`src/rtl/microwave_pkg.sv`:
```
// Shared types and defaults for the microwave oven cook timer.
// - timer_state_t : one-hot 5-bit timer state encoding
// - ADD_STEP_DEF  : default seconds added per panel add pulse
// - TICK_DIV_DEF  : default clk cycles per second
package microwave_pkg;

    typedef enum logic [4:0] {
        ST_EMPTY = 5'b00001,
        ST_ARMED = 5'b00010,
        ST_RUN   = 5'b00100,
        ST_HOLD  = 5'b01000,
        ST_DONE  = 5'b10000
    } timer_state_t;

    localparam int ADD_STEP_DEF = 30;
    localparam int TICK_DIV_DEF = 10;

endpackage

```
`src/rtl/tick_divider.sv`:
```
// Seconds prescaler for the cook timer.
// - clk, nrst : clock, async active-low reset
// - en        : count this cycle (timer running with heat)
// - sync_clr  : synchronous clear to zero, wins over en
// - tick      : one-cycle pulse on the cycle the count wraps
module tick_divider #(
    parameter int TICK_DIV = 10
) (
    input  logic clk,
    input  logic nrst,
    input  logic en,
    input  logic sync_clr,
    output logic tick
);

    localparam int CW = (TICK_DIV > 1) ? $clog2(TICK_DIV) : 1;
    localparam logic [CW-1:0] LAST = CW'(TICK_DIV - 1);

    logic [CW-1:0] cnt;

    // Tick is the wrap cycle, so the owner can act on it on the same edge.
    assign tick = en && !sync_clr && (cnt == LAST);

    always_ff @(posedge clk or negedge nrst) begin
        if (!nrst)
            cnt <= '0;
        else if (sync_clr)
            cnt <= '0;
        else if (en)
            cnt <= (cnt == LAST) ? '0 : cnt + CW'(1);
    end

endmodule

```
`src/rtl/microwave_timer.sv`:
```
// Cook-time counter paired with the oven controller's heat/finish handshake.
// - clk, nrst        : clock, async active-low reset
// - heat             : controller is cooking; seconds count only while high
// - load, load_val   : panel pulse, set remaining time
// - add              : panel pulse, add ADD_STEP seconds (saturating)
// - clr              : panel pulse, cancel (stop button while running)
// - finish           : registered, cooking complete (held until heat drops)
// - running          : registered, actively counting
// - remaining        : registered, seconds left
module microwave_timer
    import microwave_pkg::*;
#(
    parameter int W        = 8,
    parameter int TICK_DIV = TICK_DIV_DEF,
    parameter int ADD_STEP = ADD_STEP_DEF
) (
    input  logic         clk,
    input  logic         nrst,
    input  logic         heat,
    input  logic         load,
    input  logic [W-1:0] load_val,
    input  logic         add,
    input  logic         clr,
    output logic         finish,
    output logic         running,
    output logic [W-1:0] remaining
);

    localparam logic [W:0] ADD_W = (W+1)'(ADD_STEP);

    timer_state_t state, state_nxt;
    logic [W-1:0] rem_nxt, base;
    logic [W:0]   sum;
    logic [W-1:0] added;
    logic         tick, pre_en, pre_clr;

    // Saturating add shared by every state that accepts the add pulse.
    assign sum   = {1'b0, remaining} + ADD_W;
    assign added = sum[W] ? '1 : sum[W-1:0];

    // The prescaler only advances while really cooking; it keeps its value
    // through HOLD so a paused second is not restarted from zero.
    assign pre_en  = (state == ST_RUN) && heat && (remaining != '0);
    assign pre_clr = ((state != ST_RUN) && (state != ST_HOLD)) ||
                     ((state == ST_HOLD) && (clr || load));

    tick_divider #(.TICK_DIV(TICK_DIV)) u_div (
        .clk      (clk),
        .nrst     (nrst),
        .en       (pre_en),
        .sync_clr (pre_clr),
        .tick     (tick)
    );

    always_comb begin
        state_nxt = state;
        rem_nxt   = remaining;
        base      = add ? added : remaining;
        case (state)
            ST_EMPTY: begin
                if (clr) begin
                    state_nxt = ST_EMPTY;
                end else if (load) begin
                    if (load_val != '0) begin
                        state_nxt = ST_ARMED;
                        rem_nxt   = load_val;
                    end
                end else if (add) begin
                    state_nxt = ST_ARMED;
                    rem_nxt   = added;
                end else if (heat) begin
                    // Cooking with no time on the clock ends immediately.
                    state_nxt = ST_DONE;
                end
            end
            ST_ARMED, ST_HOLD: begin
                if (clr) begin
                    state_nxt = ST_EMPTY;
                    rem_nxt   = '0;
                end else if (load) begin
                    state_nxt = (load_val == '0) ? ST_EMPTY : ST_ARMED;
                    rem_nxt   = load_val;
                end else if (add) begin
                    rem_nxt   = added;
                end else if (heat) begin
                    state_nxt = ST_RUN;
                end
            end
            ST_RUN: begin
                // Reaching zero on a tick finishes on the following edge.
                if (remaining == '0) begin
                    state_nxt = ST_DONE;
                end else if (clr) begin
                    state_nxt = ST_DONE;
                    rem_nxt   = '0;
                end else begin
                    rem_nxt = tick ? base - W'(1) : base;
                    if (!heat)
                        state_nxt = ST_HOLD;
                end
            end
            ST_DONE: begin
                // finish is held as a level until the controller drops heat.
                if (!heat)
                    state_nxt = ST_EMPTY;
            end
            default: begin
                state_nxt = ST_EMPTY;
                rem_nxt   = '0;
            end
        endcase
    end

    always_ff @(posedge clk or negedge nrst) begin
        if (!nrst) begin
            state     <= ST_EMPTY;
            remaining <= '0;
            finish    <= 1'b0;
            running   <= 1'b0;
        end else begin
            state     <= state_nxt;
            remaining <= rem_nxt;
            finish    <= (state_nxt == ST_DONE);
            running   <= (state_nxt == ST_RUN);
        end
    end

endmodule

```
`config.mk`:
```
export PLATFORM = ihp-sg13g2
export DESIGN_NAME = microwave_timer
export DESIGN_NICKNAME = d
export VERILOG_FILES = /design/src/rtl/microwave_pkg.sv /design/src/rtl/tick_divider.sv /design/src/rtl/microwave_timer.sv
export SDC_FILE = /design/constraint.sdc
export NUM_CORES = 1
export LEC_CHECK = 0
export ABC_AREA = 1
export BUFFER_PORTS_ARGS = -buffer_cell sg13g2_buf_2
export CORE_MARGIN = 20
export CORE_UTILIZATION = 45
export DETAILED_ROUTE_END_ITERATION = 6
export GPL_TIMING_DRIVEN = 0
export PLACE_DENSITY = 0.67
export SLEW_MARGIN = 15
export SYNTH_ARGS = -nofsm -noshare
export SYNTH_HDL_FRONTEND = slang
export SYNTH_HIERARCHICAL = 1
export SYNTH_SLANG_ARGS = --single-unit
```
`constraint.sdc`:
```
create_clock -name clk -period 2.7 [get_ports clk]
set_input_delay 0.135 -clock clk [delete_from_list [all_inputs] [get_ports clk]]
set_output_delay 0.135 -clock clk [all_outputs]
set_load 0.02 [all_outputs]
```
After elaboration in Yosys (flattened, before gate mapping)
Index checks and enable logic that the tools add are counted.
Word-level totals
  bits in registers: 19
  output and inout port bits: 10
  word-level logic and storage cells: 67
  input bits: 14
Cells by class
  reductions and logical operators: 16
  add/subtract/negate cells: 3
  equal/unequal tests: 13
  multiplexer cells: 29
  bitwise logic cells: 1
Operators with widths (count)
  2-to-1 mux 8 bit: 10
  2-to-1 mux 5 bit: 13
  one-hot mux 8 bit (4 select lines): 1
  one-hot mux 5 bit (4 select lines): 1
  zero test 8 bit: 2
  nonzero test 8 bit: 2
  2-to-1 mux 4 bit: 3
  == test 5 x 3 -> 1 bit, second input constant: 2
  == test 5 bit, second input constant: 2
  adder 8 x 5 -> 9 bit, second input constant: 1
  subtractor 8 x 1 -> 8 bit, second input constant: 1
  logical AND 1 bit: 6
  == test 5 x 1 -> 1 bit, second input constant: 1
  == test 5 x 2 -> 1 bit, second input constant: 1
  == test 5 x 4 -> 1 bit, second input constant: 1
  inequality test 5 x 3 -> 1 bit, second input constant: 1
  inequality test 5 x 4 -> 1 bit, second input constant: 1
  adder 4 x 1 -> 4 bit, second input constant: 1
  == test 4 bit, second input constant: 1
  inequality test 2 bit, second input constant: 2
  AND reduction 4 bit: 1
  inequality test 3 bit, second input constant: 1
  logical OR 1 bit: 2
  2-to-1 mux 2 bit: 1
  4 further kinds: 4

Longest topological paths before layout
Gate-level depths: netlist of run 1.
  depth in word-level cells: 10
  mapped depth: 16
  mapped depth without buffers: 16

Hierarchy
Netlist of run 1, hierarchy kept.
By module, submodules not included
  microwave_timer: sequential area each 636.9 µm², instances 1, area an instance 2039.2 µm², cells each 179
  tick_divider: sequential area each 196.0 µm², instances 1, area an instance 439.1 µm², cells each 30

Worst setup path after synthesis of run 1
OpenSTA, ideal clock, no wires.
  path kind: register to register
  start point: reg state[2]
  end point: reg remaining[6]
  required time: 2.577 ns
  arrival: 1.892 ns
  setup slack: 0.684 ns
  period minus slack after synthesis: 2.016 ns
  path buffers: 0
  cell stages (with the launch flop): 15
  setup time: 0.123 ns
  cell sequence: dfrbpq_1 -> inv_1 -> nor4_1 -> inv_1 -> nor2_1 -> nand3_1 -> nor2b_2 -> and2_1 -> nand4_1 -> nor3_2 -> nand2_2 -> nor2b_2 -> nand2b_1 -> nand3_1 -> a21oi_1
On the way
  elaborated cells on any way between the ends: 25
  classes of those cells: 10 x eq/ne; 4 x mux; 1 x bitwise; 10 x reduce/logical
RTL lines
  from (decl): RTL line microwave_timer.sv:31  | timer_state_t state, state_nxt;
  from (signal assigned): RTL line microwave_timer.sv:121  | state <= state_nxt;
  == test 5 x 3 -> 1 bit: RTL line microwave_timer.sv:43  | assign pre_en = (state == ST_RUN) && heat && (remaining != '0);
  logical AND 1 bit (2 in a row): RTL line microwave_timer.sv:43
  named net pre_en: RTL line microwave_timer.sv:35  | logic tick, pre_en, pre_clr;
  logical AND 1 bit (2 in a row): RTL line tick_divider.sv:22  | assign tick = en && !sync_clr && (cnt == LAST);
  named net tick: RTL line microwave_timer.sv:35
  2-to-1 mux 8 bit: RTL line microwave_timer.sv:97  | rem_nxt = tick ? base - W'(1) : base;
  2-to-1 mux 8 bit: RTL line microwave_timer.sv:93  | end else if (clr) begin
  2-to-1 mux 8 bit: RTL line microwave_timer.sv:91  | if (remaining == '0) begin
  one-hot mux 8 bit (4 select lines): RTL line microwave_timer.sv:59  | case (state)
  to (signal assigned): RTL line microwave_timer.sv:122  | remaining <= rem_nxt;
  to (decl): RTL line microwave_timer.sv:26  | output logic [W-1:0] remaining
The timed path passes the listed nets, and every way through them passes these cells. The select of a mux whose other input is x is not followed.
A chain may end at the register's enable or synchronous reset.

Final worst setup path of run 1
  start point: reg state[0]
  end point: reg remaining[6]
The elaborated chain is that of the path after synthesis.

==> results of run 1 <==
-- power by group --
part | total (mW) | internal (mW) | switching, mW
registers | 0.485 | 0.439 | 0.0461
clock network | 0.137 | 0.0714 | 0.0655
logic | 0.428 | 0.164 | 0.264
total | 1.05 | 0.674 | 0.376
-- placed cells by master, fill, tap and decap left out, types with 5 or more instances in the layout --
| master | Yosys | routed |
|---|---|---|
| a21oi_1 | 24 | 24 |
| a22oi_1 | 5 | 5 |
| buf_1 | 2 | 7 |
| buf_2 | 0 | 23 |
| buf_4 | 0 | 5 |
| dfrbpq_1 | 17 | 17 |
| inv_1 | 32 | 35 |
| nand2_1 | 23 | 23 |
| nand2b_1 | 8 | 8 |
| nand3_1 | 12 | 12 |
| nand4_1 | 5 | 5 |
| nor2_1 | 22 | 22 |
| nor2_2 | 5 | 5 |
| nor3_1 | 8 | 8 |
| o21ai_1 | 16 | 16 |
-- cell type report --
| cell class | count | area, µm² | area share |
|---|---|---|---|
| flip-flops and latches | 17 | 833 | 0.296 |
| plain buffers | 2 | 14.5 | 0.00516 |
| inverters | 36 | 207 | 0.0735 |
| multi-input cells | 154 | 1420 | 0.506 |
| repair buffers | 28 | 245 | 0.0871 |
| clock buffers | 5 | 72.6 | 0.0258 |
| clock inverters | 3 | 16.3 | 0.00581 |
-- state kept, by name (all words and copies together), names as in the netlist --
| register | flops |
|---|---|
| u_div/cnt | 4 |
| state | 5 |
| remaining | 8 |
-- worst min path at each step --
stage | startpoint | to | depth (start not counted)
floorplan | heat | state[3] | 1
global placement | u_div/cnt[2] | u_div/cnt[2] | 2
detailed placement | u_div/cnt[2] | u_div/cnt[2] | 2
CTS | nrst | remaining[4] | 1
global route | nrst | remaining[4] | 1
finish | nrst | remaining[3] | 1
-- metrics by stage --
stage	hold WS (ps)	setup WS, ps
floorplan	218	684
global route	122	51.5
global placement	294	401
finish	134	281
CTS	130	325
detailed placement	298	335
-- routing by layer --
layer | part of all wire | routed length, µm | vias to the layer above | GRT usage
Metal4 | 0.027 | 146 | 0 | 0.000751
Metal3 | 0.46 | 2470 | 34 | 0.101
Metal5 | 0 | 0 | - | 0
Metal2 | 0.52 | 2790 | 662 | 0.151
Metal1 | - | - | 776 | -
-- cells by family (layout without fill, tap and decap cells) --
logic type,Yosys count,count (layout)
AOI/OAI and AO/OA,47,47
xor gates and xnor gates,5,5
buffers and inverters,38,74
DFF,17,17
and+or+nand+nor,102,102
==> flow_summary_export.csv, run 1 <==
group,metric,value,unit
status,status,"complete, no violations",
logic_synthesis,synth_seq_cells,17,
critical_path,cp_num_cells,16,
sta,rsz0062_at_grt,"no",
logic_synthesis,synth-simple-area-share,0.365,
logic_synthesis,yosysWarnings,4,
global_route,antenna_found_initial,0,
critical_path,critPathKind,"flip-flop to flip-flop",
pwr,p_leak,144,nW
place,hpwl,4330,µm
place,port_buffers,23,
sta,finalCriticalPeriod,2420,ps
critical_path,setup.worst_path.end_class,"flip-flop",
routing,drt_iter0_markers,78,
routing,drc_errors,0,
routing,wire_per_inst,22.1,µm
routing,vias_per_cell,6.01,
hold_path,hold_class,"primary input to asynchronous set/reset pin",
clock_network,cts_setup_buffers,0,
routing,route.antenna.remaining_nets,0,
critical_path,crit_required,2770,ps
global_route,globalRouteTotalUtil,0.0616,
logic_synthesis,yosysMostFrequentCell,"inv_1",
critical_path,reg2reg_setup_slack,280,ps
logic_synthesis,synth.distinct_cells,26,
clock_network,insertion_delay,190,ps
logic_synthesis,synth_top_cell_by_area,"dfrbpq_1",
logic_synthesis,netlist_instances,209,
critical_path,r2r_cells,16,
cells_and_area,synthToLayoutAreaGrowth,13.5,%
cells_and_area,stdcell_count,245,
critical_path,crit_top_cell,"inv_1",
sta,drv_fanout,0,
clock_network,cts_buffers,5,
cells_and_area,antenna_cells,0,
critical_path,critPathTopFamily,"simple AND/OR/NAND/NOR gates",
logic_synthesis,yosys-top-cells-area,"dfrbpq_1, a21oi_1, inv_1",
clock_network,clk_pin_slew,40,ps
logic_synthesis,syn-num-nets,223,
global_route,grt_max_degree,9,
logic_synthesis,synth_xor_area_frac,0.0293,
cells_and_area,fin_area,2810,µm²
floorplanning,core_area,5030,µm²
logic_synthesis,synthFlopType,"dfrbpq_1",
floorplanning,fp.dieArea,13000,µm²
critical_path,critPathSlowestCell,"nor4_1",
logic_synthesis,synthMuxAreaShare,0,
clock_network,postCtsHoldBufs,0,
sta,finalClockSkew,5.25,ps
critical_path,r2r-end,"remaining[6]",
critical_path,reg2reg_from,"state[0]",
sta,fin_setup_tns,0,ps
place,place_area,2720,µm²
run,drv_cap,0,
floorplanning,die_h,114,µm
clock_network,cts-resized-gates,0,
clock_network,cts.sinks,17,
routing,vias,1472,
pwr,power_density,373,nW/µm²
critical_path,worstSetupEndpoint,"remaining[6]",
critical_path,crit_fanout,5,
clock_network,clk_path_buf_depth,2,
routing,wirelength,5410,µm
sta,slew_headroom,0.869,
clock_network,root_buffer,"buf_4",
logic_synthesis,yosys-top-cells-count,"inv_1, a21oi_1, nand2_1",
critical_path,crit_path_start_kind,"flip-flop",
place,dp.cells,237,
floorplanning,start_util,0.493,
pwr,ir_worst_vdd,3980,µV
sta,hold_violations,0,
critical_path,crit_chain,"inv_1 -> nor2_1 -> inv_1 -> nor4_1 -> inv_1 -> nor2_1 -> nand3_1 -> nor2b_2 -> and2_1 -> nand4_1 -> nor3_2 -> nand2_2 -> nor2b_2 -> nand2b_1 -> nand3_1 -> a21oi_1",
sta,fmax,0.413,GHz
global_route,grt-ovfl-total,0,
critical_path,cp_slowest_stage_delay,260,ps
logic_synthesis,syn_avg_cell_area,11.9,µm²
routing,drt_first_pass_iters,4,
logic_synthesis,synth-seq-area-share,0.336,
critical_path,cp_num_buf_inv,3,
critical_path,startpoint,"state[0]",
logic_synthesis,synthesis.area,2480,µm²
pwr,p_total,1.05,mW
floorplanning,fp.dieW,114,µm
clock_network,cts_tree,"built",
cells_and_area,layout.nets,258,
sta,setup_viol,0,
clock_network,htree_levels,2,
sta,final_max_slew_viol_count,0,
logic_synthesis,synth_comb_area_leader,"simple AND/OR/NAND/NOR gates",
logic_synthesis,synth_compound_area_frac,0.180,
place,place_congestion,0.488,
critical_path,critPathArrivalTime,2490,ps
sta,post-route-period-util,0.896,
cells_and_area,fin_util,0.559,
floorplanning,tapCellCount,0,
sta,worstMarginPinSlew,327,ps
cells_and_area,drive_above_1_share,0.184,
global_route,grt_pass1_wl,8710,µm
global_route,grt_pass1_vias,1499,
logic_synthesis,synth_top_area_frac,0.336,
cells_and_area,fillCellCount,316,
floorplanning,ioPinCount,24,
floorplanning,row_count,18,
Note: power is estimated with default switching activity, not from simulation.
==> inputs of run 2 (changes only) <==
ABC_AREA = not set   (was 1)
PLACE_DENSITY = 0.66   (was 0.67)
==> flow_summary_export.csv, run 2 <==
group,metric,value,unit
cells_and_area,regMostFlops,"remaining",
floorplanning,row_count,19,
routing,metal3_length,2520,µm
critical_path,crit_fanout,8,
cells_and_area,fillCellCount,331,
routing,wire_per_inst,24.7,µm
pwr,pwr-share-seq,0.480,
cells_and_area,layout_commonest_cell,"buf_2",
critical_path,r2r_cells,14,
global_route,grt-ovfl-total,0,
clock_network,cts_setup_buffers,0,
logic_synthesis,syn-num-nets,215,
clock_network,insertion_delay,190,ps
sta,slew_headroom,0.844,
routing,wl_metal2,3240,µm
critical_path,cp_num_cells,14,
critical_path,critPathKind,"flip-flop to flip-flop",
sta,finalCriticalPeriod,2410,ps
cells_and_area,fin_area,3050,µm²
sta,post-route-period-util,0.893,
logic_synthesis,synthMuxAreaShare,0.0475,
cells_and_area,drive_above_1_share,0.158,
pwr,combPwrFrac,0.364,
critical_path,crit_chain,"buf_1 -> buf_1 -> nor2b_1 -> nor2b_1 -> o21ai_1 -> nor2_1 -> a21oi_1 -> nor4_2 -> nand2b_2 -> nor4_2 -> o21ai_1 -> xnor2_1 -> a221oi_1 -> a21oi_2",
pwr,ir_worst_vdd,2510,µV
clock_network,clk_pin_slew,40,ps
sta,finalClockSkew,7.91,ps
critical_path,cp_slowest_stage_delay,260,ps
floorplanning,start_util,0.485,
logic_synthesis,yosys-top-cells-area,"dfrbpq_1, a21oi_1, o21ai_1",
pwr,power_density,289,nW/µm²
clock_network,cts_tree,"built",
critical_path,critPathTopFamily,"simple AND/OR/NAND/NOR gates",
clock_network,root_buffer,"buf_4",
hold_path,hold_class,"primary input to asynchronous set/reset pin",
sta,rsz0062_at_grt,"no",
cells_and_area,reg.largest.list,"remaining x8, state x5, u_div/cnt x4",
clock_network,postCtsHoldBufs,0,
global_route,grt_max_degree,9,
place,place_congestion,0.490,
logic_synthesis,synthesis.area,2680,µm²
logic_synthesis,netlist_instances,201,
run,drv_cap,0,
clock_network,clk_path_buf_depth,2,
pwr,p_sw_frac,0.315,
critical_path,critPathArrivalTime,2470,ps
logic_synthesis,yosysMostFrequentCell,"a21oi_1",
place,port_buffers,22,
sta,final_max_slew_viol_count,0,
logic_synthesis,synth_compound_area_frac,0.192,
global_route,antenna_found_initial,0,
critical_path,setup.worst_path.end_class,"flip-flop",
routing,vias_per_cell,6.69,
floorplanning,tapCellCount,0,
floorplanning,ioPinCount,24,
sta,fmax,0.415,GHz
sta,fin_setup_tns,0,ps
routing,drt_iter0_markers,131,
logic_synthesis,synth_top_cell_by_area,"dfrbpq_1",
critical_path,crit_path_start_kind,"flip-flop",
logic_synthesis,synth.distinct_cells,31,
critical_path,reg2reg_from,"state[0]",
pwr,p_int,0.605,mW
pwr,switchingPower,0.278,mW
floorplanning,core_area,5520,µm²
floorplanning,fp.dieArea,13700,µm²
cells_and_area,layout.nets,254,
cells_and_area,largest_reg_flops,8,
critical_path,startpoint,"state[0]",
global_route,grt_pass1_vias,1542,
logic_synthesis,synth_comb_area_leader,"simple AND/OR/NAND/NOR gates",
logic_synthesis,yosys-top-cells-count,"a21oi_1, o21ai_1, dfrbpq_1",
global_route,grt_pass1_wl,9540,µm
logic_synthesis,synth-seq-area-share,0.311,
pwr,p_leak,165,nW
logic_synthesis,syn_avg_cell_area,13.3,µm²
sta,drv_fanout,0,
logic_synthesis,synth_top_area_frac,0.311,
floorplanning,fp.dieW,117,µm
critical_path,crit_required,2760,ps
critical_path,critPathSlowestCell,"nor4_2",
pwr,p_total,0.884,mW
critical_path,cp_num_buf_inv,2,
routing,vias,1612,
sta,worstMarginPinSlew,392,ps
routing,wirelength,5940,µm
place,hpwl,4730,µm
cells_and_area,antenna_cells,0,
sta,setup_viol,0,
place,place_area,2950,µm²
logic_synthesis,synthFlopType,"dfrbpq_1",
sta,hold_violations,0,
clock_network,cts.sinks,17,
floorplanning,die_h,117,µm
logic_synthesis,synth_seq_cells,17,
routing,drc_errors,0,
logic_synthesis,yosysWarnings,4,
cells_and_area,multiInputGateArea,1710,µm²
logic_synthesis,synth_xor_area_frac,0.0380,
place,dp.cells,233,
cells_and_area,stdcell_count,241,
clock_network,cts_buffers,5,
routing,drt_first_pass_iters,4,
cells_and_area,final_cell_mix,"buf_2, a21oi_1, o21ai_1",
global_route,globalRouteTotalUtil,0.0608,
routing,wl_metal4,184,µm
routing,route.antenna.remaining_nets,0,
clock_network,htree_levels,2,
logic_synthesis,synth-simple-area-share,0.357,
cells_and_area,final-seq-area,833,µm²
cells_and_area,synthToLayoutAreaGrowth,14.1,%
status,status,"complete, no violations",
pwr,pwr-share-clk,0.156,
-- run 2: logic make-up (layout without fill, tap and decap cells) --
group,after synthesis,after routing
muxes,7,7
xor gates and xnor gates,7,7
buffers and inverters,18,58
DFF,17,17
AOI/OAI and AO/OA,52,52
and+or+nand+nor,100,100
-- run 2: layer usage --
| layer | vias to the layer above | share of wire | GRT usage |
|---|---|---|---|
| Metal5 | - | 0 | 0 |
| Metal4 | 0 | 0.031 | 0 |
| Metal3 | 54 | 0.42 | 0.0926 |
| Metal2 | 747 | 0.54 | 0.159 |
| Metal1 | 811 | - | - |
-- run 2: cell type report --
class,instances,share of cell area
clock inverters,3,0.00535
flip-flops and latches,17,0.273
plain buffers,8,0.0297
clock buffers,5,0.0238
inverters,10,0.0178
multi-input cells,166,0.561
repair buffers,32,0.0891
-- run 2: path summary, 6_finish.rpt --
kind,to,slack [ps]
max in group asynchronous,state[4],2250
min in group clk,state[2],170
worst max register to register,remaining[6],290
worst max-delay path,remaining[6],290
worst min-delay path,u_div/cnt[1],130
worst min register to register,u_div/cnt[2],360
-- run 2: power groups by stage --
stage / registers (mW) / logic (mW) / clock network [mW]
floorplan: 0.448 / 0.196 / 0
global placement: 0.436 / 0.287 / 0
detailed placement: 0.427 / 0.316 / 0
CTS: 0.424 / 0.316 / 0.141
global route: 0.427 / 0.352 / 0.152
finish: 0.424 / 0.321 / 0.138
-- run 2: through the flow --
| step | utilization | hold slack, ps | setup slack (ps) |
|---|---|---|---|
| CTS | 0.551 | 124 | 124 |
| global route | 0.554 | 119 | 74.8 |
| global placement | 0.521 | 337 | 263 |
| detailed placement | 0.535 | 322 | 144 |
| floorplan | - | 232 | 608 |
| finish | 0.554 | 125 | 288 |
-- run 2: timing repair --
| item | CTS | global route |
|---|---|---|
| resized for setup | 0 | 2 |
| setup endpoints to repair | 0 | 3 |
| endpoints found under the hold margin | 0 | 0 |
==> inputs of run 3 (changes only) <==
PLACE_DENSITY = 0.67   (was 0.66)
SYNTH_HIERARCHICAL = not set   (was 1)
==> flow_summary_export.csv, run 3 <==
group,metric,value,unit
critical_path,crit_fanout,8,
floorplanning,fp.dieArea,13500,µm²
logic_synthesis,netlist_instances,198,
global_route,antenna_found_initial,0,
pwr,power_density,287,nW/µm²
sta,finalClockSkew,4.10,ps
clock_network,cts_setup_buffers,0,
floorplanning,die_h,116,µm
logic_synthesis,yosysMostFrequentCell,"o21ai_1",
sta,fin_setup_tns,0,ps
routing,drt_first_pass_iters,4,
pwr,ir_worst_vdd,2250,µV
clock_network,cts-resized-gates,0,
clock_network,postCtsHoldBufs,0,
cells_and_area,synthToLayoutAreaGrowth,14.0,%
clock_network,clk_path_buf_depth,2,
logic_synthesis,synth_top_area_frac,0.321,
pwr,p_int,0.576,mW
place,place_congestion,0.501,
logic_synthesis,yosysWarnings,1,
clock_network,htree_levels,2,
logic_synthesis,synth-seq-area-share,0.321,
place,port_buffers,23,
logic_synthesis,syn_avg_cell_area,13.1,µm²
clock_network,cts_tree,"built",
sta,slew_headroom,0.829,
critical_path,crit_path_start_kind,"flip-flop",
cells_and_area,fillCellCount,335,
floorplanning,fp.dieW,116,µm
cells_and_area,reg.largest.list,"remaining x8, state x4, u_div.cnt x4",
cells_and_area,layout.nets,251,
logic_synthesis,yosys-top-cells-area,"dfrbpq_1, o21ai_1, nor2_1",
sta,worstMarginPinSlew,429,ps
sta,setup_viol,0,
clock_network,cts.sinks,17,
critical_path,crit_required,2770,ps
floorplanning,start_util,0.480,
pwr,p_sw_frac,0.321,
global_route,grt-ovfl-total,0,
sta,final_max_slew_viol_count,0,
cells_and_area,final_cell_mix,"o21ai_1, buf_2, nor2_1",
logic_synthesis,synthesis.area,2600,µm²
sta,rsz0062_at_grt,"no",
logic_synthesis,synthFlopType,"dfrbpq_1",
routing,route.antenna.remaining_nets,0,
global_route,grt_pass1_wl,10000,µm
hold_path,hold_class,"primary input to asynchronous set/reset pin",
cells_and_area,regMostFlops,"remaining",
routing,vias,1650,
routing,vias_per_cell,6.93,
sta,finalCriticalPeriod,1700,ps
routing,drc_errors,0,
pwr,switchingPower,0.273,mW
critical_path,reg2reg_setup_slack,1000,ps
cells_and_area,multiInputGateArea,1620,µm²
logic_synthesis,synth_top_cell_by_area,"dfrbpq_1",
routing,wire_per_inst,26.4,µm
sta,fin_hold_ws,136,ps
logic_synthesis,yosys-top-cells-count,"o21ai_1, nor2_1, dfrbpq_1",
clock_network,clk_pin_slew,40,ps
cells_and_area,antenna_cells,0,
routing,wirelength,6280,µm
sta,drv_fanout,0,
pwr,combPwrFrac,0.330,
sta,fmax,0.589,GHz
logic_synthesis,synth.distinct_cells,33,
logic_synthesis,synth_seq_cells,17,
floorplanning,row_count,19,
status,status,"complete, no violations",
cells_and_area,final-seq-area,833,µm²
pwr,p_leak,162,nW
pwr,pwr-share-seq,0.504,
critical_path,r2r-end,"remaining[4]",
global_route,grt_max_degree,9,
floorplanning,core_area,5410,µm²
global_route,grt_pass1_vias,1596,
run,drv_cap,0,
floorplanning,ioPinCount,24,
pwr,pwr-share-clk,0.166,
routing,drt_iter0_markers,133,
sta,hold_violations,0,
clock_network,insertion_delay,190,ps
critical_path,critPathKind,"flip-flop to flip-flop",
place,hpwl,4880,µm
logic_synthesis,syn-num-nets,212,
critical_path,reg2reg_from,"state[3]",
cells_and_area,largest_reg_flops,8,
cells_and_area,drive_above_1_share,0.172,
clock_network,cts_buffers,5,
critical_path,startpoint,"state[3]",
critical_path,r2r_cells,8,
critical_path,critPathArrivalTime,1770,ps
cells_and_area,layout_commonest_cell,"o21ai_1",
clock_network,root_buffer,"buf_4",
global_route,globalRouteTotalUtil,0.0650,
floorplanning,tapCellCount,0,
critical_path,setup.worst_path.end_class,"flip-flop",
sta,post-route-period-util,0.629,
-- run 3: cell count changes in the layout (fill, tap and decap cells not counted), sizes merged, moves of 3 or more --
cell / before / now
buf: 45 / 42
nand4: 2 / 5
nor2b: 6 / 3
a21oi: 22 / 13
nand2b: 16 / 10
inv: 13 / 18
nor2: 16 / 19
nor4: 8 / 5
nand3b: 5 / 2
o21ai: 19 / 32
-- run 3: power groups by stage --
stage	Sequential, mW	Combinational (mW)	Clock [mW]
2_1_floorplan	0.446	0.168	0
3_3_place_gp	0.437	0.252	0
3_5_place_dp	0.431	0.276	0
4_1_cts	0.427	0.277	0.142
5_1_grt	0.432	0.306	0.154
6_report	0.428	0.281	0.141
-- run 3: final cells by class --
cell class | count | share of cell area
Multi-Input combinational cell | 161 | 0.548
Clock inverter | 3 | 0.00551
Buffer | 5 | 0.0202
Sequential cell | 17 | 0.281
Inverter | 15 | 0.0276
Clock buffer | 5 | 0.0245
Timing Repair Buffer | 32 | 0.0925
-- run 3: metal layers --
metal,wire length (µm),up-vias,track usage
Metal5,17,-,0
Metal4,372,2,0.00280
Metal3,2680,81,0.0959
Metal2,3220,767,0.171
Metal1,-,800,-
-- run 3: worst max-delay path by stage --
stage | end | slack, ps | cells after the start
3_3_place_gp | remaining[1] | 1200 | 7
3_5_place_dp | remaining[4] | 1010 | 8
6_report | remaining[4] | 1000 | 8
2_1_floorplan | remaining[1] | 1360 | 8
4_1_cts | remaining[4] | 1020 | 8
5_1_grt | remaining[1] | 900 | 9
-- run 3: critical path: stages, from the launching register on --
cell      delay, ps
dfrbpq_1        180
buf_8            80
buf_1           140
nand3b_1        150
nor3_2          150
nand4_1         390
nor4_2          250
a221oi_1        140
o21ai_1         100
-- run 3: kinds of logic (layout without fill, tap and decap cells) --
family,after synthesis,in the layout,share of synthesized area
AOI/OAI and AO/OA,56,56,0.209
and+or+nand+nor,92,92,0.337
buffers and inverters,20,60,0.0545
muxes,5,5,0.0349
xor gates and xnor gates,8,8,0.0447
DFF,17,17,0.321
-- run 3: metrics by stage --
stage / std cells / setup slack (ps) / instance area, µm² / power (mW) / util
after detailed placement: 230 / 1010 / 2870 / 0.707 / 0.531
after global placement: 221 / 1200 / 2810 / 0.688 / 0.519
after floorplan: 198 / 1360 / 2600 / 0.614 / -
after CTS: 238 / 1020 / 2960 / 0.847 / 0.547
after global routing: 238 / 896 / 2960 / 0.892 / 0.547
final: 238 / 1000 / 2960 / 0.849 / 0.547
